Note: the PDK is modified. The flow below ran on ASAP7 with modified .lib files, in which the cells' delays, pin capacitances and power were randomly rescaled. The results are therefore not those of the original ASAP7. The other PDK files (.lef, .gds, wire RC) are unchanged.

File: src/rtl/fifo_wr_arb.sv
// Round-robin, burst-granular arbiter sharing one fifo write port among N producers.
// Optional per-requester beat counters on stat_beats_o when FIFO_WR_ARB_STATS_EN is defined.
module fifo_wr_arb #(
    parameter int WIDTH    = 24,
    parameter int N        = 2,
    parameter int BURST    = 16,
    parameter int IDLE_MAX = 8,
    localparam int TAGW    = (N > 1) ? $clog2(N) : 1
) (
    input  logic                 clk_i,
    input  logic                 arst_i,
    input  logic [N-1:0]         req_val_i,
    input  logic [N*WIDTH-1:0]   req_data_i,
    input  logic [N-1:0]         req_last_i,
    output logic [N-1:0]         req_rdy_o,
    output logic                 out_val_o,
    output logic [WIDTH-1:0]     out_data_o,
    output logic [TAGW-1:0]      out_tag_o,
    input  logic                 out_rdy_i,
    output logic                 busy_o
`ifdef FIFO_WR_ARB_STATS_EN
    ,
    output logic [N*32-1:0]      stat_beats_o
`endif
);

    localparam int BCW = (BURST > 0) ? $clog2(BURST + 1) : 1;
    localparam int ICW = (IDLE_MAX > 0) ? $clog2(IDLE_MAX + 1) : 1;

    // Handshake: a beat moves only when out_val_o && out_rdy_i; the granted
    // requester sees out_rdy_i on its req_rdy_o, and valid/data must stay put until then.
    typedef enum logic {
        S_IDLE  = 1'b0,
        S_GRANT = 1'b1
    } state_t;

    state_t          state, state_next;
    logic [TAGW-1:0] gnt, last_gnt, pick, idx;
    logic [BCW-1:0]  beat_cnt;
    logic [ICW-1:0]  idle_cnt;
    logic            found, beat, burst_hit, idle_hit, rel;

    // Round-robin scan starting just after the previous grantee.
    always_comb begin
        pick  = last_gnt;
        found = 1'b0;
        idx   = '0;
        for (int i = 1; i <= N; i++) begin
            idx = TAGW'((int'(last_gnt) + i) % N);
            if (!found && req_val_i[idx]) begin
                pick  = idx;
                found = 1'b1;
            end
        end
    end

    always_comb begin
        beat      = (state == S_GRANT) && req_val_i[gnt] && out_rdy_i;
        burst_hit = (BURST > 0) && beat && (int'(beat_cnt) + 1 >= BURST);
        idle_hit  = (IDLE_MAX > 0) && (state == S_GRANT) && !req_val_i[gnt] && out_rdy_i
                    && (int'(idle_cnt) + 1 >= IDLE_MAX);
        rel       = (beat && req_last_i[gnt]) || burst_hit || idle_hit;
    end

    always_comb begin
        state_next = state;
        out_val_o  = 1'b0;
        out_data_o = '0;
        req_rdy_o  = '0;
        out_tag_o  = gnt;
        busy_o     = 1'b0;
        case (state)
            S_IDLE: begin
                if (|req_val_i) state_next = S_GRANT;
            end
            S_GRANT: begin
                busy_o     = 1'b1;
                out_val_o  = req_val_i[gnt];
                out_data_o = req_data_i[int'(gnt)*WIDTH +: WIDTH];
                for (int k = 0; k < N; k++) begin
                    req_rdy_o[k] = (gnt == TAGW'(k)) && out_rdy_i;
                end
                if (rel) state_next = S_IDLE;
            end
            default: state_next = S_IDLE;
        endcase
    end

    always_ff @(posedge clk_i or posedge arst_i) begin
        if (arst_i) state <= S_IDLE;
        else        state <= state_next;
    end

    always_ff @(posedge clk_i or posedge arst_i) begin
        if (arst_i) begin
            gnt      <= '0;
            last_gnt <= TAGW'(N - 1);
            beat_cnt <= '0;
            idle_cnt <= '0;
        end else if (state == S_IDLE) begin
            if (|req_val_i) begin
                gnt      <= pick;
                beat_cnt <= '0;
                idle_cnt <= '0;
            end
        end else begin
            if (rel) last_gnt <= gnt;
            if (beat && beat_cnt != {BCW{1'b1}}) beat_cnt <= beat_cnt + 1'b1;
            // Fifo-full cycles neither count as idle nor break an idle run.
            if (req_val_i[gnt])                               idle_cnt <= '0;
            else if (out_rdy_i && idle_cnt != {ICW{1'b1}})    idle_cnt <= idle_cnt + 1'b1;
        end
    end

`ifdef FIFO_WR_ARB_STATS_EN
    logic [31:0] stat_cnt [N];

    always_ff @(posedge clk_i or posedge arst_i) begin
        if (arst_i) begin
            for (int k = 0; k < N; k++) stat_cnt[k] <= '0;
        end else if (beat) begin
            stat_cnt[gnt] <= stat_cnt[gnt] + 32'd1;
        end
    end

    always_comb begin
        for (int k = 0; k < N; k++) stat_beats_o[k*32 +: 32] = stat_cnt[k];
    end
`endif

endmodule

File: config.mk
export PLATFORM = asap7
export DESIGN_NAME = fifo_wr_arb
export DESIGN_NICKNAME = d
export VERILOG_FILES = /design/src/rtl/fifo_wr_arb.sv
export SDC_FILE = /design/constraint.sdc
export NUM_CORES = 1
export LEC_CHECK = 0
export ABC_AREA = 1
export BUFFER_PORTS_ARGS = -buffer_cell BUFx2_ASAP7_75t_R
export CAP_MARGIN = 25
export CORE_MARGIN = 1.2
export CORE_UTILIZATION = 46
export CORNER = TC
export CTS_BUF_LIST = BUFx4_ASAP7_75t_R
export CTS_CLUSTER_SIZE = 28
export DETAILED_ROUTE_END_ITERATION = 7
export GPL_ROUTABILITY_DRIVEN = 0
export GPL_TIMING_DRIVEN = 0
export PLACE_DENSITY = 0.84
export SLEW_MARGIN = 20
export SYNTH_ARGS = -nofsm -noshare
export SYNTH_HDL_FRONTEND = slang
export SYNTH_SLANG_ARGS = --single-unit
export TC_NLDM_LIB_FILES = /design/modified/asap7sc7p5t_AO_RVT_TT_nldm_211120.lib /design/modified/asap7sc7p5t_INVBUF_RVT_TT_nldm_220122.lib /design/modified/asap7sc7p5t_OA_RVT_TT_nldm_211120.lib /design/modified/asap7sc7p5t_SIMPLE_RVT_TT_nldm_211120.lib /design/modified/asap7sc7p5t_SEQ_RVT_TT_nldm_220123.lib
File: constraint.sdc
# times in ps, capacitances in fF
create_clock -name clk_i -period 210 [get_ports clk_i]
set_clock_uncertainty 10 [all_clocks]
set_input_delay 0 -clock clk_i [delete_from_list [all_inputs] [get_ports clk_i]]
set_output_delay 0 -clock clk_i [all_outputs]
set_load 1 [all_outputs]
File: asap7_excerpts/config.mk
# From asap7/config.mk (excerpt)
# A value set with ?= is a default, which the design's own settings replace.
export DONT_USE_CELLS          = *x1p*_ASAP7* *xp*_ASAP7*
export DONT_USE_CELLS          += SDF* ICG*
export IO_PLACER_H             ?= M4
export IO_PLACER_V             ?= M5
export MIN_ROUTING_LAYER       ?= M2
export MIN_CLK_ROUTING_LAYER   ?= M4
export MAX_ROUTING_LAYER       ?= M7
File: asap7_excerpts/tech.lef
# From asap7/lef/asap7_tech_1x_201209.lef (excerpt)
LAYER M1
  TYPE ROUTING ;
  DIRECTION VERTICAL ;
  PITCH 0.036 ;
  WIDTH 0.018 ;
END M1
LAYER M2
  TYPE ROUTING ;
  DIRECTION HORIZONTAL ;
  WIDTH 0.018 ;
  PITCH 0.045 0.036 ;
END M2
LAYER M3
  TYPE ROUTING ;
  DIRECTION VERTICAL ;
  PITCH 0.036 ;
  WIDTH 0.018 ;
END M3
LAYER M4
  TYPE ROUTING ;
  DIRECTION HORIZONTAL ;
  PITCH 0.048 ;
  WIDTH 0.024 ;
END M4
LAYER M5
  TYPE ROUTING ;
  DIRECTION VERTICAL ;
  PITCH 0.048 ;
  WIDTH 0.024 ;
END M5
LAYER M6
  TYPE ROUTING ;
  DIRECTION HORIZONTAL ;
  PITCH 0.064 ;
  WIDTH 0.032 ;
END M6
LAYER M7
  TYPE ROUTING ;
  DIRECTION VERTICAL ;
  PITCH 0.064 ;
  WIDTH 0.032 ;
  TYPE ROUTING ;
  DIRECTION VERTICAL ;
END M7
# From asap7/lef/asap7sc7p5t_28_R_1x_220121a.lef (excerpt)
SITE asap7sc7p5t
  CLASS CORE ;
  SIZE 0.054 BY 0.270 ;
END asap7sc7p5t
File: asap7_excerpts/setRC.tcl
# From asap7/setRC.tcl (excerpt)
# Resistance in kohm and capacitance in fF, per um of wire. Final timing uses extracted values instead.
set_layer_rc -layer M2 -resistance 4.62311E-02 -capacitance 1.84542E-01
set_layer_rc -layer M3 -resistance 3.63251E-02 -capacitance 1.53955E-01
set_layer_rc -layer M4 -resistance 2.03083E-02 -capacitance 1.89434E-01
set_layer_rc -layer M5 -resistance 1.93005E-02 -capacitance 1.71593E-01
set_layer_rc -layer M6 -resistance 1.18619E-02 -capacitance 1.76146E-01
set_layer_rc -layer M7 -resistance 1.25311E-02 -capacitance 1.47030E-01
set_wire_rc -signal -resistance 3.23151E-02 -capacitance 1.73323E-01
set_wire_rc -clock -resistance 5.13971E-02 -capacitance 1.44549E-01
File: asap7_excerpts/modified/cells.lib
/* Modified .lib (not the original ASAP7 values) */
/* An excerpt, not the whole library; the values are the modified ones that the flow read. It holds,
   for a selection of cell families, the type with the most instances after synthesis of run 1. It
   also covers part of the worst setup path after synthesis of run 1. Delay tables are given for
   some arcs of that path, cut to the rows and columns near its slews and loads. Further tables are
   examples, with their first few index points only. Units and nominal conditions, the same in each
   file, are given once. Everything else is left out. */
/* /design/modified/asap7sc7p5t_AO_RVT_TT_nldm_211120.lib (modified) */
library (asap7sc7p5t_AO_RVT_TT_nldm_211120) {
  delay_model : table_lookup;
  capacitive_load_unit (1,ff);
  leakage_power_unit : "1pW";
  time_unit : "1ps";
  voltage_unit : "1V";
  input_threshold_pct_fall : 50;
  input_threshold_pct_rise : 50;
  nom_voltage : 0.7;
  output_threshold_pct_fall : 50;
  output_threshold_pct_rise : 50;
  slew_lower_threshold_pct_fall : 10;
  slew_lower_threshold_pct_rise : 10;
  slew_upper_threshold_pct_fall : 90;
  slew_upper_threshold_pct_rise : 90;
  lu_table_template (delay_template_7x7_x1) {
    variable_1 : input_net_transition;
    variable_2 : total_output_net_capacitance;
  }
  power_lut_template (power_template_7x7_x1) {
    variable_1 : input_transition_time;
    variable_2 : total_output_net_capacitance;
  }
  cell (AO22x1_ASAP7_75t_R) {
    area : 0.13122;
    leakage_power () {
      value : 186.447;
    }
    pin (Y) {
      direction : output;
      function : "(A1 * A2) + (B1 * B2)";
      internal_power () {
        related_pin : "B2";
        when : "(!A1 * !A2 * B1)";
        rise_power (power_template_7x7_x1) {
          index_1 ("5, 10, 20");
          index_2 ("0.72, 1.44");
          values ( \
            "0.0726243, 0.0756007", \
            "0.070644, 0.0733166", \
            "0.0672971, 0.0690563" \
          );
        }
      }
    }
    pin (A1) {
      direction : input;
      capacitance : 0.350889;
    }
    pin (A2) {
      direction : input;
      capacitance : 0.384061;
    }
    pin (B1) {
      direction : input;
      capacitance : 0.373116;
    }
    pin (B2) {
      direction : input;
      capacitance : 0.398035;
    }
  }
  cell (AOI21x1_ASAP7_75t_R) {
    area : 0.11664;
    pin (Y) {
      direction : output;
      function : "(!A1 * !B) + (!A2 * !B)";
      timing () {
        related_pin : "A2";
        timing_sense : negative_unate;
        timing_type : combinational;
        cell_rise (delay_template_7x7_x1) {
          index_1 ("20, 40, 80");
          index_2 ("5.76, 11.52");
          values ( \
            "21.7566, 36.0125", \
            "25.1653, 39.4315", \
            "31.3366, 46.3409" \
          );
        }
      }
    }
    pin (A1) {
      direction : input;
      capacitance : 1.04577;
    }
    pin (A2) {
      direction : input;
      capacitance : 0.905492;
    }
    pin (B) {
      direction : input;
      capacitance : 1.06631;
    }
  }
}
/* /design/modified/asap7sc7p5t_INVBUF_RVT_TT_nldm_220122.lib (modified) */
library (asap7sc7p5t_INVBUF_RVT_TT_nldm_211120) {
  lu_table_template (delay_template_7x7_x1) {
    variable_1 : input_net_transition;
    variable_2 : total_output_net_capacitance;
  }
  cell (BUFx12f_ASAP7_75t_R) {
    area : 0.26244;
    pin (Y) {
      direction : output;
      function : "A";
      timing () {
        related_pin : "A";
        timing_sense : positive_unate;
        timing_type : combinational;
        cell_fall (delay_template_7x7_x1) {
          index_1 ("20, 40");
          index_2 ("5.76, 11.52, 23.04");
          values ( \
            "11.0275, 12.2302, 14.2343", \
            "14.0703, 15.3127, 17.3722" \
          );
        }
      }
    }
    pin (A) {
      direction : input;
      capacitance : 2.50688;
    }
  }
  cell (BUFx2_ASAP7_75t_R) {
    area : 0.0729;
    leakage_power () {
      value : 275.581;
    }
    pin (Y) {
      direction : output;
      function : "A";
    }
    pin (A) {
      direction : input;
      capacitance : 0.571679;
    }
  }
  cell (INVx1_ASAP7_75t_R) {
    area : 0.04374;
    leakage_power () {
      value : 68.5528;
    }
    pin (Y) {
      direction : output;
      function : "!A";
      timing () {
        related_pin : "A";
        timing_sense : negative_unate;
        timing_type : combinational;
        cell_rise (delay_template_7x7_x1) {
          index_1 ("5, 10");
          index_2 ("0.72, 1.44");
          values ( \
            "3.52265, 5.01904", \
            "4.43667, 5.92411" \
          );
        }
      }
    }
    pin (A) {
      direction : input;
      capacitance : 0.613729;
    }
  }
}
/* /design/modified/asap7sc7p5t_OA_RVT_TT_nldm_211120.lib (modified) */
library (asap7sc7p5t_OA_RVT_TT_nldm_211120) {
  lu_table_template (delay_template_7x7_x1) {
    variable_1 : input_net_transition;
    variable_2 : total_output_net_capacitance;
  }
  cell (OA21x2_ASAP7_75t_R) {
    area : 0.10206;
    leakage_power () {
      value : 437.442;
    }
    pin (Y) {
      direction : output;
      function : "(A1 * B) + (A2 * B)";
      timing () {
        related_pin : "A1";
        timing_sense : positive_unate;
        timing_type : combinational;
        cell_rise (delay_template_7x7_x1) {
          index_1 ("20, 40, 80, 160");
          index_2 ("1.44, 2.88");
          values ( \
            "19.9067, 22.6937", \
            "24.1939, 27.0412", \
            "30.1007, 33.0245", \
            "38.1247, 41.1997" \
          );
        }
      }
    }
    pin (A1) {
      direction : input;
      capacitance : 0.637887;
    }
    pin (A2) {
      direction : input;
      capacitance : 0.672625;
    }
    pin (B) {
      direction : input;
      capacitance : 0.658552;
    }
  }
}
/* /design/modified/asap7sc7p5t_SIMPLE_RVT_TT_nldm_211120.lib (modified) */
library (asap7sc7p5t_SIMPLE_RVT_TT_nldm_211120) {
  lu_table_template (delay_template_7x7_x1) {
    variable_1 : input_net_transition;
    variable_2 : total_output_net_capacitance;
  }
  power_lut_template (power_template_7x7_x1) {
    variable_1 : input_transition_time;
    variable_2 : total_output_net_capacitance;
  }
  cell (AND3x1_ASAP7_75t_R) {
    area : 0.08748;
    leakage_power () {
      value : 198.497;
    }
    pin (Y) {
      direction : output;
      function : "(A * B * C)";
      timing () {
        related_pin : "A";
        timing_sense : positive_unate;
        timing_type : combinational;
        cell_rise (delay_template_7x7_x1) {
          index_1 ("5, 10, 20");
          index_2 ("0.72, 1.44, 2.88");
          values ( \
            "12.9229, 15.1545, 18.971", \
            "13.6874, 15.9469, 19.7196", \
            "15.3784, 17.573, 21.3828" \
          );
        }
      }
    }
    pin (A) {
      direction : input;
      capacitance : 0.536677;
    }
    pin (B) {
      direction : input;
      capacitance : 0.503244;
    }
    pin (C) {
      direction : input;
      capacitance : 0.502584;
    }
  }
  cell (NAND2x1_ASAP7_75t_R) {
    area : 0.08748;
    leakage_power () {
      value : 187.033;
    }
    pin (Y) {
      direction : output;
      function : "(!A) + (!B)";
      timing () {
        related_pin : "A";
        timing_sense : negative_unate;
        timing_type : combinational;
        cell_rise (delay_template_7x7_x1) {
          index_1 ("5, 10");
          index_2 ("0.72, 1.44");
          values ( \
            "9.13185, 11.7403", \
            "10.6414, 13.3355" \
          );
        }
      }
    }
    pin (A) {
      direction : input;
      capacitance : 1.00008;
    }
    pin (B) {
      direction : input;
      capacitance : 1.00023;
    }
  }
  cell (NOR2x1_ASAP7_75t_R) {
    area : 0.08748;
    leakage_power () {
      value : 99.296;
    }
    pin (Y) {
      direction : output;
      function : "(!A * !B)";
      timing () {
        related_pin : "A";
        timing_sense : negative_unate;
        timing_type : combinational;
        cell_rise (delay_template_7x7_x1) {
          index_1 ("5, 10, 20");
          index_2 ("0.72, 1.44");
          values ( \
            "5.98252, 7.79102", \
            "6.95173, 8.77451", \
            "8.49057, 10.5189" \
          );
        }
      }
      internal_power () {
        related_pin : "B";
        rise_power (power_template_7x7_x1) {
          index_1 ("5, 10");
          index_2 ("0.72, 1.44");
          values ( \
            "0.250889, 0.255806", \
            "0.242935, 0.250501" \
          );
        }
      }
    }
    pin (A) {
      direction : input;
      capacitance : 1.17159;
    }
    pin (B) {
      direction : input;
      capacitance : 1.1901;
    }
  }
  cell (TIEHIx1_ASAP7_75t_R) {
    area : 0.04374;
    leakage_power () {
      value : 1.9115;
    }
    pin (H) {
      direction : output;
      function : "1";
    }
  }
  cell (XOR2x2_ASAP7_75t_R) {
    area : 0.16038;
    leakage_power () {
      value : 442.696;
    }
    pin (Y) {
      direction : output;
      function : "(A * !B) + (!A * B)";
      timing () {
        related_pin : "A";
        timing_sense : positive_unate;
        timing_type : combinational;
        when : "!B";
        cell_rise (delay_template_7x7_x1) {
          index_1 ("5, 10, 20");
          index_2 ("1.44, 2.88");
          values ( \
            "15.4542, 18.0752", \
            "16.2635, 18.8827", \
            "17.7641, 20.3711" \
          );
        }
      }
    }
    pin (A) {
      direction : input;
      capacitance : 0.865587;
    }
    pin (B) {
      direction : input;
      capacitance : 0.913709;
    }
  }
}
/* /design/modified/asap7sc7p5t_SEQ_RVT_TT_nldm_220123.lib (modified) */
library (asap7sc7p5t_SEQ_RVT_TT_nldm_220123) {
  lu_table_template (delay_template_7x7) {
    variable_1 : input_net_transition;
    variable_2 : total_output_net_capacitance;
  }
  power_lut_template (passive_power_template_7x1) {
    variable_1 : input_transition_time;
  }
  cell (DFFASRHQNx1_ASAP7_75t_R) {
    area : 0.37908;
    leakage_power () {
      value : 504.971;
    }
    pin (QN) {
      direction : output;
      function : "IQN";
      timing () {
        related_pin : "CLK";
        timing_sense : non_unate;
        timing_type : rising_edge;
        cell_fall (delay_template_7x7) {
          index_1 ("5, 10, 20");
          index_2 ("0.72, 1.44, 2.88");
          values ( \
            "49.1773, 54.645, 63.1831", \
            "50.7861, 56.2664, 64.8087", \
            "53.9421, 59.4239, 67.9678" \
          );
        }
      }
    }
    pin (CLK) {
      direction : input;
      capacitance : 0.449012;
      internal_power () {
        when : "(!D * !RESETN * !SETN * !QN)";
        rise_power (passive_power_template_7x1) {
          index_1 ("5, 10");
          values ( \
            "0.154868, 0.153183" \
          );
        }
      }
    }
    pin (D) {
      direction : input;
      capacitance : 0.544829;
    }
    pin (RESETN) {
      direction : input;
      capacitance : 0.717596;
    }
    pin (SETN) {
      direction : input;
      capacitance : 1.04707;
    }
    ff (IQN,IQNN) {
      clear : "!SETN";
      clocked_on : "CLK";
      next_state : "!D";
      preset : "!RESETN";
    }
  }
}
Results with the modified .lib:
## The excerpt's cells in the synthesized netlist of run 1

Instances and area:

| library cell | count | area (µm²) |
|---|---|---|
| AO22x1 | 24 | 3.149 |
| INVx1 | 24 | 1.050 |
| NOR2x1 | 21 | 1.837 |
| DFFASRHQNx1 | 12 | 4.549 |
| AOI21x1 | 11 | 1.283 |
| AND3x1 | 11 | 0.962 |
| NAND2x1 | 9 | 0.787 |
| BUFx2 | 5 | 0.364 |
| XOR2x2 | 4 | 0.642 |
| OA21x2 | 4 | 0.408 |
| BUFx12f | 1 | 0.262 |
| TIEHIx1 | 1 | 0.044 |
| other types (7) | 15 | 1.779 |
| all cells | 142 | 17.117 |

## Worst setup path after synthesis of run 1, arc by arc

OpenSTA, ideal clock, no wires.

- Path type: reg-to-reg
- Launch clock arrival: 0.0 ps

Arcs:

| library cell | pins | edges | input transition (ps) | fanout | output load (fF) | cell delay (ps) |
|---|---|---|---|---|---|---|
| DFFASRHQNx1 | CLK->QN | rise->fall | 0.0 | 1 | 2.51 | 59.3 |
| BUFx12f | A->Y | fall->fall | 33.3 | 8 | 11.01 | 14.2 |
| NAND2x1 | A->Y | fall->rise | 6.4 | 1 | 0.84 | 10.0 |
| AOI211x1 | A2->Y | rise->fall | 12.5 | 5 | 4.32 | 24.3 |
| AOI21x1 | A2->Y | fall->rise | 41.1 | 9 | 8.46 | 32.0 |
| OA21x2 | A1->Y | rise->rise | 51.5 | 1 | 0.54 | 24.1 |

- Data arrival time: 164.0 ps
- Data required time: 182.5 ps
- Slack: 18.6 ps

Results with the modified .lib:
==> results of run 1 <==
[cell type report]
class	count	area (um2)
plain buffers	6	0.627
clock buffers	3	0.306
clock inverters	1	0.0583
fillers	227	9.52
inverters	25	1.20
multi-input cells	98	10.7
flip-flops and latches	12	4.55
well taps	44	1.28
tie cells	12	0.525
repair buffers	97	7.16
[cells in the final DEF, fill, tap and decap left out]
| master | count |
|---|---|
| NOR2x1 | 21 |
| AND3x1 | 11 |
| INVx8 | 1 |
| NOR2x2 | 1 |
| BUFx6f | 1 |
| AOI211x1 | 3 |
| AO22x1 | 24 |
| BUFx12f | 1 |
| TIEHIx1 | 12 |
| AND2x2 | 6 |
| INVx2 | 1 |
| BUFx3 | 1 |
| AOI21x1 | 11 |
| BUFx2 | 100 |
| NAND2x2 | 1 |
| INVx1 | 24 |
| DFFASRHQNx1 | 12 |
| AO21x1 | 2 |
| OA21x2 | 4 |
| OA211x2 | 1 |
| BUFx4 | 3 |
| NAND2x1 | 9 |
| XOR2x2 | 4 |
[final timing paths]
kind,end,slack (ps),cells past startpoint
min in group asynchronous,beat_cnt[2],9,8
worst min-delay path,last_gnt,3,6
worst max register to register,beat_cnt[0],25,6
worst max-delay path,beat_cnt[0],25,6
max in group asynchronous,last_gnt,155,8
worst min register to register,beat_cnt[2],45,1
[flip-flops by register name (all words and copies together) (netlist names)]
name and flops:
state 1, last_gnt 1, out_tag_o 1, beat_cnt 5, idle_cnt 4
[where the power goes]
part,switching [mW],internal (mW)
logic,0.299,0.230
registers,0.0296,0.0686
clock network,0.0248,0.0201
total,0.353,0.318
[routing by layer]
metal	up-vias	global-route usage, %	wire length [um]
M6	0	0	0
M1	689	-	-
M3	151	13.2	169
M2	844	20.4	172
M7	-	0	0
M5	0	2.54	10
M4	13	3.31	116
[through the flow]
| step | worst slack [ps] | instances |
|---|---|---|
| global placement | 9.15 | 280 |
| finish | 25.0 | 298 |
| global route | 19.0 | 298 |
| CTS | 7.76 | 296 |
| floorplan | 18.6 | 153 |
| detailed placement | 9.61 | 280 |
[cells in the mapped netlist, types with 2 or more instances]
| master | number | area, um2 |
|---|---|---|
| AO22x1 | 24 | 3.15 |
| INVx1 | 24 | 1.05 |
| NOR2x1 | 21 | 1.84 |
| DFFASRHQNx1 | 12 | 4.55 |
| AND3x1 | 11 | 0.962 |
| AOI21x1 | 11 | 1.28 |
| NAND2x1 | 9 | 0.787 |
| AND2x2 | 6 | 0.525 |
| BUFx2 | 5 | 0.365 |
| OA21x2 | 4 | 0.408 |
| XOR2x2 | 4 | 0.642 |
| AOI211x1 | 3 | 0.525 |
| AO21x1 | 2 | 0.175 |
[cells by family (layout without fill, tap and decap cells)]
logic type,Yosys count,count (layout)
buffers and inverters,31,132
flip-flops,12,12
XOR/XNOR,4,4
other,1,12
AO/OA/AOI/OAI,45,45
AND/OR/NAND/NOR,49,49
[timing repair]
action,4_1_cts,5_1_grt
hold buffers,12,0
gates resized for setup,0,0
endpoints found under the setup margin,0,1
setup buffers,0,2
hold endpoints to repair,15,0
[worst min-delay path, stage by stage]
cell      delay, ps
BUFx2             8
AOI21x1           6
AND2x2           10
NAND2x1           9
AOI211x1         10
NOR2x1            5
==> key figures, run 1 <==
Placement
  • Post-DP HPWL: 393 um
  • Number of I/O port buffers: 83
  • Placed inst area: 24.9 um2

Die
  • Top Ports: 84
  • Die footprint: 72.3 um2
  • Area of the placeable core: 35.9 um2
  • Width of the die: 8.50 um
  • Initial Utilization: 47.6%
  • Vertical extent of the die: 8.50 um
  • Cell row count: 22

Synthesis
  • Adder and majority gate portion of the synthesized area: 0%
  • Post-Synthesis Cells: 142
  • Xor-xnor portion of the synthesized cell area: 3.75%
  • Fraction of registers with async set or reset after synthesis: 100%
  • Largest family of logic cells by synthesized area: compound AO/OA/AOI/OAI gates
  • Yosys warnings: 1
  • Synthesized-area fraction occupied by ao, oa, aoi and oai cells: 33.0%
  • Average cell area after synthesis: 0.121 um2
  • Number of different library cells in the post-synthesis netlist: 19
  • Post-synthesis sequential element count: 12
  • Most frequently used flop master after synthesis: DFFASRHQNx1
  • Summed instance area of the synthesized netlist: 17.1 um2
  • Simple-gate portion of the synthesized area: 25.7%
  • Sequential share of the synthesized area: 26.6%

Setup path
  • Worst path cell trace: BUFx12f, NAND2x1, AOI211x1, AOI21x1, BUFx6f, OA21x2
  • Slowest cell on the critical path: DFFASRHQNx1
  • CP required: 209 ps
  • CP startpoint kind: flop
  • Type of element capturing the critical path: flop
  • Reg2reg start: out_tag_o
  • Largest delay share family, worst path: flip-flops
  • Critical setup path kind: reg2reg
  • Critical path startpoint: out_tag_o
  • Highest cell delay on the worst timing path: 63 ps
  • Crit Path Max Fanout: 9
  • Bufs and invs on worst path: 2
  • Worst Path Arrival: 184 ps

Clock tree
  • Number of buffers on the longest clock path: 2
  • Later-pin clock latency in the skew report: 25 ps
  • Clock buffer count from CTS: 3
  • Root cell of the clock tree: BUFx4
  • # clock sinks: 12
  • # H-tree levels: 1
  • CTS tree: built
  • Clock-pin slew reported for the worst setup and hold paths after clock tree synthesis: 9 ps

Timing
  • Max Fclk: 5410 MHz
  • Setup repair after global routing missed its margin: no
  • Normalized max-slew margin: 84.9%
  • Final Setup Violations: 0
  • Hold violation count in the final report: 0
  • Setup TNS: 0 ps
  • Clock period minus worst slack: 185 ps
  • Slew at the pin with the worst max-slew slack: 48.4 ps
  • Ratio of final minimum period to clock period: 88.1%
  • Number of pins with negative max-slew slack in the final report: 0
  • Worst hold-check slack: 3.10 ps

GRT
  • Global-route wire length before repair: 723 um
  • Total track usage: 8.00%
  • Maximum number of pins on one net before global-route repair: 13
  • Vias in the first global route: 1,529
  • Grt total ovfl: 0

Pwr
  • Post-layout power: 672 uW
  • Leak: 34.3 nW
  • P per Cell Area: 25,400 nW/um2
  • Worst VDD drop: 8.01 mV

Hold path
  • Hold Path Class: in2reg
  • Worst Hold Launch: req_last_i[0]

Drt
  • Routed via count: 1,697
  • Detailed router's first-iteration violation count: 16
  • Sum of routed wire length over all layers: 469 um
  • Per-cell routed wire length: 1.57 um
  • Count of antenna-violating nets left after detailed routing: 0
  • Number of DRC violations after detailed routing: 0
  • Routed vias/inst: 5.69
  • Number of optimization iterations in the first detailed-route pass: 3

Cells and area
  • Synth-to-Final Area Change: 54.3%
  • Ant. Diodes: 0
  • Core occupancy in the finished layout: 73.5%
  • Final Instance Area: 26.4 um2
  • Net total in the final layout: 310
  • Share of layout cells above drive strength 1: 49.2%

Job
  • Maximum Capacitance Violations: 0

Run status
  • Outcome: finished clean
(Power assumes the default switching activity.)
==> inputs of run 2 (changes only) <==
--- a/config.mk
+++ b/config.mk
@@ -16,7 +16,7 @@
 export DETAILED_ROUTE_END_ITERATION = 7
 export GPL_ROUTABILITY_DRIVEN = 0
 export GPL_TIMING_DRIVEN = 0
-export PLACE_DENSITY = 0.84
+export PLACE_DENSITY = 0.94
 export SLEW_MARGIN = 20
 export SYNTH_ARGS = -nofsm -noshare
 export SYNTH_HDL_FRONTEND = slang
Results with the modified .lib:
==> run 2 against run 1 <==
  * Flip-flop and latch count unchanged
  * Sequential power up 0.6%
  * Routed wire length rose by 7.2%
  * Core utilization is 0.57 points lower
  * Clock power shrank 6.7%
  * Global-route usage grew 0.19 points
  * Largest cell class unchanged
==> key figures, run 2 (same netlist as run 1, synthesis figures left out) <==
Cells and area
  • Most common library cell in the layout ignoring fill and taps: BUFx2
  • Synth-to-Final Area Change: 53.1%
  • Share of layout cells above drive strength 1: 48.6% (-0.61 points)
  • Leading registers by flop count: beat_cnt x5, idle_cnt x4
  • Final Instance Area: 26.2 um2 (-0.77%)
  • Most frequent cells in the layout: 98 x BUFx2, 24 x INVx1, 24 x AO22x1
  • Largest register by flop count: beat_cnt
  • Ant. Diodes: 0 (unchanged)
  • Net total in the final layout: 308 (-0.65%)
  • Number of flip-flops under the largest register name: 5 (unchanged)

Timing
  • Hold violation count in the final report: 0 (unchanged)
  • Normalized max-slew margin: 84.6% (-0.30 points)
  • Clock period minus worst slack: 185 ps (+0.316 ps)
  • Setup repair after global routing missed its margin: no
  • Slew at the pin with the worst max-slew slack: 49.4 ps (+0.947 ps)
  • Setup TNS: 0 ps (unchanged)
  • Final Setup Violations: 0 (unchanged)
  • Worst hold-check slack: 1.12 ps (-1.98 ps)
  • Max Fclk: 5400 MHz (-0.17%)
  • Number of pins with negative max-slew slack in the final report: 0 (unchanged)
  • Ratio of final minimum period to clock period: 88.2% (+0.15 points)

Drt
  • Count of antenna-violating nets left after detailed routing: 0 (unchanged)
  • Sum of routed wire length over all layers: 503 um (+7.2%)
  • Routed via count: 1,731 (+2.0%)
  • Number of optimization iterations in the first detailed-route pass: 3 (unchanged)
  • Per-cell routed wire length: 1.71 um (+8.3%)
  • Number of DRC violations after detailed routing: 0 (unchanged)
  • Detailed router's first-iteration violation count: 27 (+11)
  • Routed vias/inst: 5.87 (+3.0%)

Placement
  • Placed inst area: 24.9 um2 (unchanged)
  • Number of I/O port buffers: 83 (unchanged)
  • Post-DP HPWL: 409 um (+4.1%)

Die
  • Cell row count: 22 (unchanged)
  • Initial Utilization: 47.6% (unchanged)
  • Width of the die: 8.50 um (unchanged)
  • Top Ports: 84 (unchanged)
  • Area of the placeable core: 35.9 um2 (unchanged)
  • Die footprint: 72.3 um2 (unchanged)
  • Vertical extent of the die: 8.50 um (unchanged)

Pwr
  • P per Cell Area: 25,700 nW/um2 (+1.1%)
  • Worst VDD drop: 8.06 mV (+0.65%)
  • Post-layout power: 674 uW (+0.31%)
  • Leak: 33.9 nW (-1.2%)

Clock tree
  • # H-tree levels: 1 (unchanged)
  • Post-cts resize count: 0 (unchanged)
  • Clock buffer count from CTS: 3 (unchanged)
  • Root cell of the clock tree: BUFx4
  • CTS tree: built
  • Clock-pin slew reported for the worst setup and hold paths after clock tree synthesis: 9 ps (about the same)
  • # clock sinks: 12 (unchanged)
  • Later-pin clock latency in the skew report: 24 ps (about the same)
  • Number of buffers on the longest clock path: 2 (unchanged)

Setup path
  • Capture point of the worst reg-to-reg path: idle_cnt[1]
  • CP required: 208 ps (about the same)
  • Setup slack on the worst flop-to-flop path: 25 ps (about the same)
  • Worst Path Arrival: 183 ps (about the same)
  • Crit Path Max Fanout: 8 (-1)
  • Reg2reg start: out_tag_o
  • CP startpoint kind: flop
  • Critical setup path kind: reg2reg
  • Reg2reg path depth: 7 (+1)
  • Type of element capturing the critical path: flop

Hold path
  • Hold Path Class: in2async

GRT
  • Vias in the first global route: 1,553 (+1.6%)
  • Global-route wire length before repair: 724 um (+0.14%)
  • Maximum number of pins on one net before global-route repair: 13 (unchanged)
  • Grt total ovfl: 0 (unchanged)
  • Total track usage: 8.19% (+0.19 points)

Job
  • Maximum Capacitance Violations: 0 (unchanged)

Run status
  • Outcome: finished clean
run 2: worst max path at each step:
stage | cells after the start | start | slack [ps] | endpoint
after global routing | 8 | out_tag_o | 18 | beat_cnt[4]
after floorplan | 5 | out_tag_o | 19 | beat_cnt[0]
after CTS | 5 | out_tag_o | 7 | beat_cnt[0]
after detailed placement | 5 | out_tag_o | 9 | beat_cnt[0]
after global placement | 5 | out_tag_o | 9 | beat_cnt[0]
final | 7 | out_tag_o | 25 | idle_cnt[1]
run 2: per-layer routing:
layer	routed length [um]	global-route usage [%]	up-vias	part of all wire, %
M6	0	0	0	0
M5	12	2.54	2	2.4
M1	-	-	684	-
M7	0	0	-	0
M3	207	15.5	146	41
M4	103	3.20	15	20
M2	179	18.7	884	36
run 2: area by class of cell:
type                            instances  area (um2)
Tap cell                               44        1.28
Clock buffer                            3       0.306
Tie cell                               12       0.525
Buffer                                  6       0.627
Inverter                               25        1.20
Timing Repair Buffer                   95        7.01
Multi-Input combinational cell         98        10.7
Fill cell                             196        9.72
Sequential cell                        12        4.55
run 2: report_power, final:
part	internal [mW]	switching [mW]
sequential	0.0686	0.0302
combinational	0.228	0.305
clock	0.0192	0.0227
run 2: critical path, stage by stage, from the launching register on:
cell	delay (ps)
DFFASRHQNx1	63
BUFx12f	14
NOR2x1	6
INVx1	5
AOI21x1	19
AOI21x1	25
AND2x2	17
NOR2x1	6
run 2: timing repair:
action                                 CTS  global route
setup buffers                            0             2
setup endpoints to repair                0             1
endpoints found under the hold margin   15             0
hold buffers                            10             0
run 2: per-stage QoR:
| step | instances | worst slack [ps] | utilization, % |
|---|---|---|---|
| 3_3_place_gp | 280 | 8.75 | 69.4 |
| 5_1_grt | 295 | 18.0 | 72.9 |
| 3_5_place_dp | 280 | 9.16 | 69.4 |
| 2_1_floorplan | 153 | 18.6 | - |
| 4_1_cts | 293 | 7.28 | 72.3 |
| 6_report | 295 | 24.7 | 72.9 |
==> inputs of run 3 (changes only) <==
--- a/config.mk
+++ b/config.mk
@@ -15,7 +15,7 @@
 export CTS_CLUSTER_SIZE = 28
 export DETAILED_ROUTE_END_ITERATION = 7
 export GPL_ROUTABILITY_DRIVEN = 0
-export GPL_TIMING_DRIVEN = 0
+export GPL_TIMING_DRIVEN = 1
 export PLACE_DENSITY = 0.94
 export SLEW_MARGIN = 20
 export SYNTH_ARGS = -nofsm -noshare
Results with the modified .lib:
==> run 3 against run 2 <==
  * Fmax increased by 0.78%
  * Die area unchanged
  * Core utilization decreased by 1.7 points
  * Clock power decreased by 4%
  * Critical endpoint is now beat_cnt[0]
==> key figures, run 3 (same netlist as run 1, synthesis figures left out) <==
Timing
  • Hold violation count in the final report: 0 (unchanged)
  • Setup TNS: 0 ps (unchanged)
  • Normalized max-slew margin: 78.2% (-6.4 points)
  • Final Setup Violations: 0 (unchanged)
  • Max Fclk: 5440 MHz (+0.78%)
  • Slew at the pin with the worst max-slew slack: 69.7 ps (+20.3 ps)
  • Number of pins with negative max-slew slack in the final report: 0 (unchanged)
  • Ratio of final minimum period to clock period: 87.6% (-0.69 points)
  • Clock period minus worst slack: 184 ps (-1.44 ps)
  • Worst hold-check slack: 0.996 ps (-0.128 ps)
  • Setup repair after global routing missed its margin: no

Cells and area
  • Share of layout cells above drive strength 1: 47.6% (-1.0 points)
  • Ant. Diodes: 0 (unchanged)
  • Final Instance Area: 25.6 um2 (-2.3%)
  • Area of combinational cells with multiple inputs: 10.7 um2 (unchanged)
  • Most frequent cells in the layout: 93 x BUFx2, 24 x INVx1, 24 x AO22x1
  • Leading registers by flop count: beat_cnt x5, idle_cnt x4
  • Most common library cell in the layout ignoring fill and taps: BUFx2
  • # fillers: 197 (+0.51%)
  • Net total in the final layout: 303 (-1.6%)
  • Synth-to-Final Area Change: 49.6%
  • Number of flip-flops under the largest register name: 5 (unchanged)
  • Largest register by flop count: beat_cnt
  • Area taken by flip-flops and latches: 4.55 um2 (unchanged)

Placement
  • Post-DP HPWL: 405 um (-1.1%)
  • Placed inst area: 24.6 um2 (-1.5%)
  • Number of I/O port buffers: 83 (unchanged)

Setup path
  • Type of element capturing the critical path: flop
  • Worst Path Arrival: 182 ps (about the same)
  • Worst path cell trace: NOR2x1, AND3x1, INVx1, AOI21x1, OA21x2
  • Capture point of the worst reg-to-reg path: beat_cnt[0]
  • CP required: 208 ps (about the same)
  • Crit Path Max Fanout: 9 (+1)
  • Setup slack on the worst flop-to-flop path: 26 ps (about the same)
  • Highest cell delay on the worst timing path: 65 ps (+3 ps)
  • Largest delay share family, worst path: flip-flops
  • Critical setup path kind: reg2reg
  • Bufs and invs on worst path: 1 (-1)
  • CP startpoint kind: flop
  • Reg2reg start: beat_cnt[1]
  • Slowest cell on the critical path: DFFASRHQNx1
  • Reg2reg path depth: 5 (-2)

Clock tree
  • CTS tree: built
  • Later-pin clock latency in the skew report: 24 ps (about the same)
  • Clock buffer count from CTS: 3 (unchanged)
  • # H-tree levels: 1 (unchanged)
  • Clock-pin slew reported for the worst setup and hold paths after clock tree synthesis: 8 ps (about the same)
  • Number of buffers on the longest clock path: 2 (unchanged)
  • Root cell of the clock tree: BUFx4
  • # clock sinks: 12 (unchanged)

Pwr
  • P per Cell Area: 25,100 nW/um2 (-2.5%)
  • Combinational group share of total power: 78.7% (-0.4 points)
  • Leak: 32.3 nW (-4.8%)
  • Switching power: 348 uW (-2.8%)
  • Cell internal pwr: 294 uW (-6.9%)
  • Clock network fraction of total power: 6.3% (about the same)
  • Part of the power in registers: 15.0% (+0.3 points)
  • Switching Fraction: 54.2% (+1.1 points)
  • Worst VDD drop: 7.75 mV (-3.9%)

Drt
  • Number of DRC violations after detailed routing: 0 (unchanged)
  • Sum of routed wire length over all layers: 491 um (-2.4%)
  • Number of optimization iterations in the first detailed-route pass: 2 (-1)
  • Detailed router's first-iteration violation count: 6 (-78%)
  • Routed via count: 1,714 (-0.98%)
  • Count of antenna-violating nets left after detailed routing: 0 (unchanged)
  • Per-cell routed wire length: 1.69 um (-0.70%)
  • Routed vias/inst: 5.91 (+0.73%)

GRT
  • Vias in the first global route: 1,542 (-0.71%)
  • Total track usage: 8.06% (-0.13 points)
  • Grt total ovfl: 0 (unchanged)
  • Global-route wire length before repair: 725 um (+0.14%)
  • Maximum number of pins on one net before global-route repair: 25 (+12)

Die
  • Vertical extent of the die: 8.50 um (unchanged)
  • Width of the die: 8.50 um (unchanged)
  • Cell row count: 22 (unchanged)
  • Die footprint: 72.3 um2 (unchanged)
  • Top Ports: 84 (unchanged)
  • Initial Utilization: 47.6% (unchanged)
  • Area of the placeable core: 35.9 um2 (unchanged)

Run status
  • Outcome: finished clean

Hold path
  • Hold Path Class: in2async

Job
  • Maximum Capacitance Violations: 0 (unchanged)
## run 3: changes by cell type in the layout (fill, tap and decap cells not counted)
cell / delta
BUFx2: -5
BUFx3: +2
BUFx12f: -1
BUFx6f: -1
## run 3: what timing repair did
action,CTS,global route
endpoints found under the hold margin,15,0
hold buffers,10,0
endpoints found under the setup margin,0,0
setup buffers,0,0
gates resized for setup,0,0
## run 3: power by group through the flow
stage | Combinational [mW] | Clock, mW | Sequential (mW)
final | 0.505 | 0.0404 | 0.0962
after global routing | 0.537 | 0.0427 | 0.0982
after CTS | 0.506 | 0.0408 | 0.0964
after detailed placement | 0.500 | 0 | 0.0969
after global placement | 0.493 | 0 | 0.0956
after floorplan | 0.384 | 0 | 0.0962
## run 3: worst reg2reg max path, delay by kind of cell (launching register included)
family,cells,stage delay [ps]
DFF,1,65
buffers and inverters,1,6
AOI/OAI and AO/OA,2,55
and+or+nand+nor,2,33
## run 3: final cells by class
type                            count  area share, %
Tie cell                           12           2.05
Clock buffer                        3           1.20
Tap cell                           44           5.01
Sequential cell                    12           17.8
Timing Repair Buffer               96           27.5
Multi-Input combinational cell     98           41.8
Inverter                           25           4.67
## run 3: metal layers
metal / track usage [%] / wire, um
M2: 18.1 / 172
M3: 15.6 / 206
M4: 4.08 / 105
M5: 1.36 / 6
M6: 0 / 0
M7: 0 / 0
## run 3: per-stage QoR
| step | total power, mW | setup WS, ps | cells | util [%] |
|---|---|---|---|---|
| 2_1_floorplan | 0.480 | 18.6 | 153 | - |
| 3_3_place_gp | 0.589 | 29.5 | 277 | 68.4 |
| 3_5_place_dp | 0.597 | 27.3 | 277 | 68.4 |
| 4_1_cts | 0.643 | 26.5 | 290 | 71.3 |
| 5_1_grt | 0.678 | 22.3 | 290 | 71.3 |
| 6_report | 0.642 | 26.1 | 290 | 71.3 |
## run 3: worst max-delay path by stage
| stage | startpoint | endpoint | slack (ps) | cells past startpoint |
|---|---|---|---|---|
| after floorplan | out_tag_o | beat_cnt[0] | 19 | 5 |
| after global placement | beat_cnt[1] | beat_cnt[0] | 30 | 5 |
| after detailed placement | beat_cnt[1] | beat_cnt[0] | 27 | 5 |
| after CTS | beat_cnt[1] | beat_cnt[0] | 26 | 5 |
| after global routing | beat_cnt[1] | beat_cnt[0] | 22 | 5 |
| final | beat_cnt[1] | beat_cnt[0] | 26 | 5 |
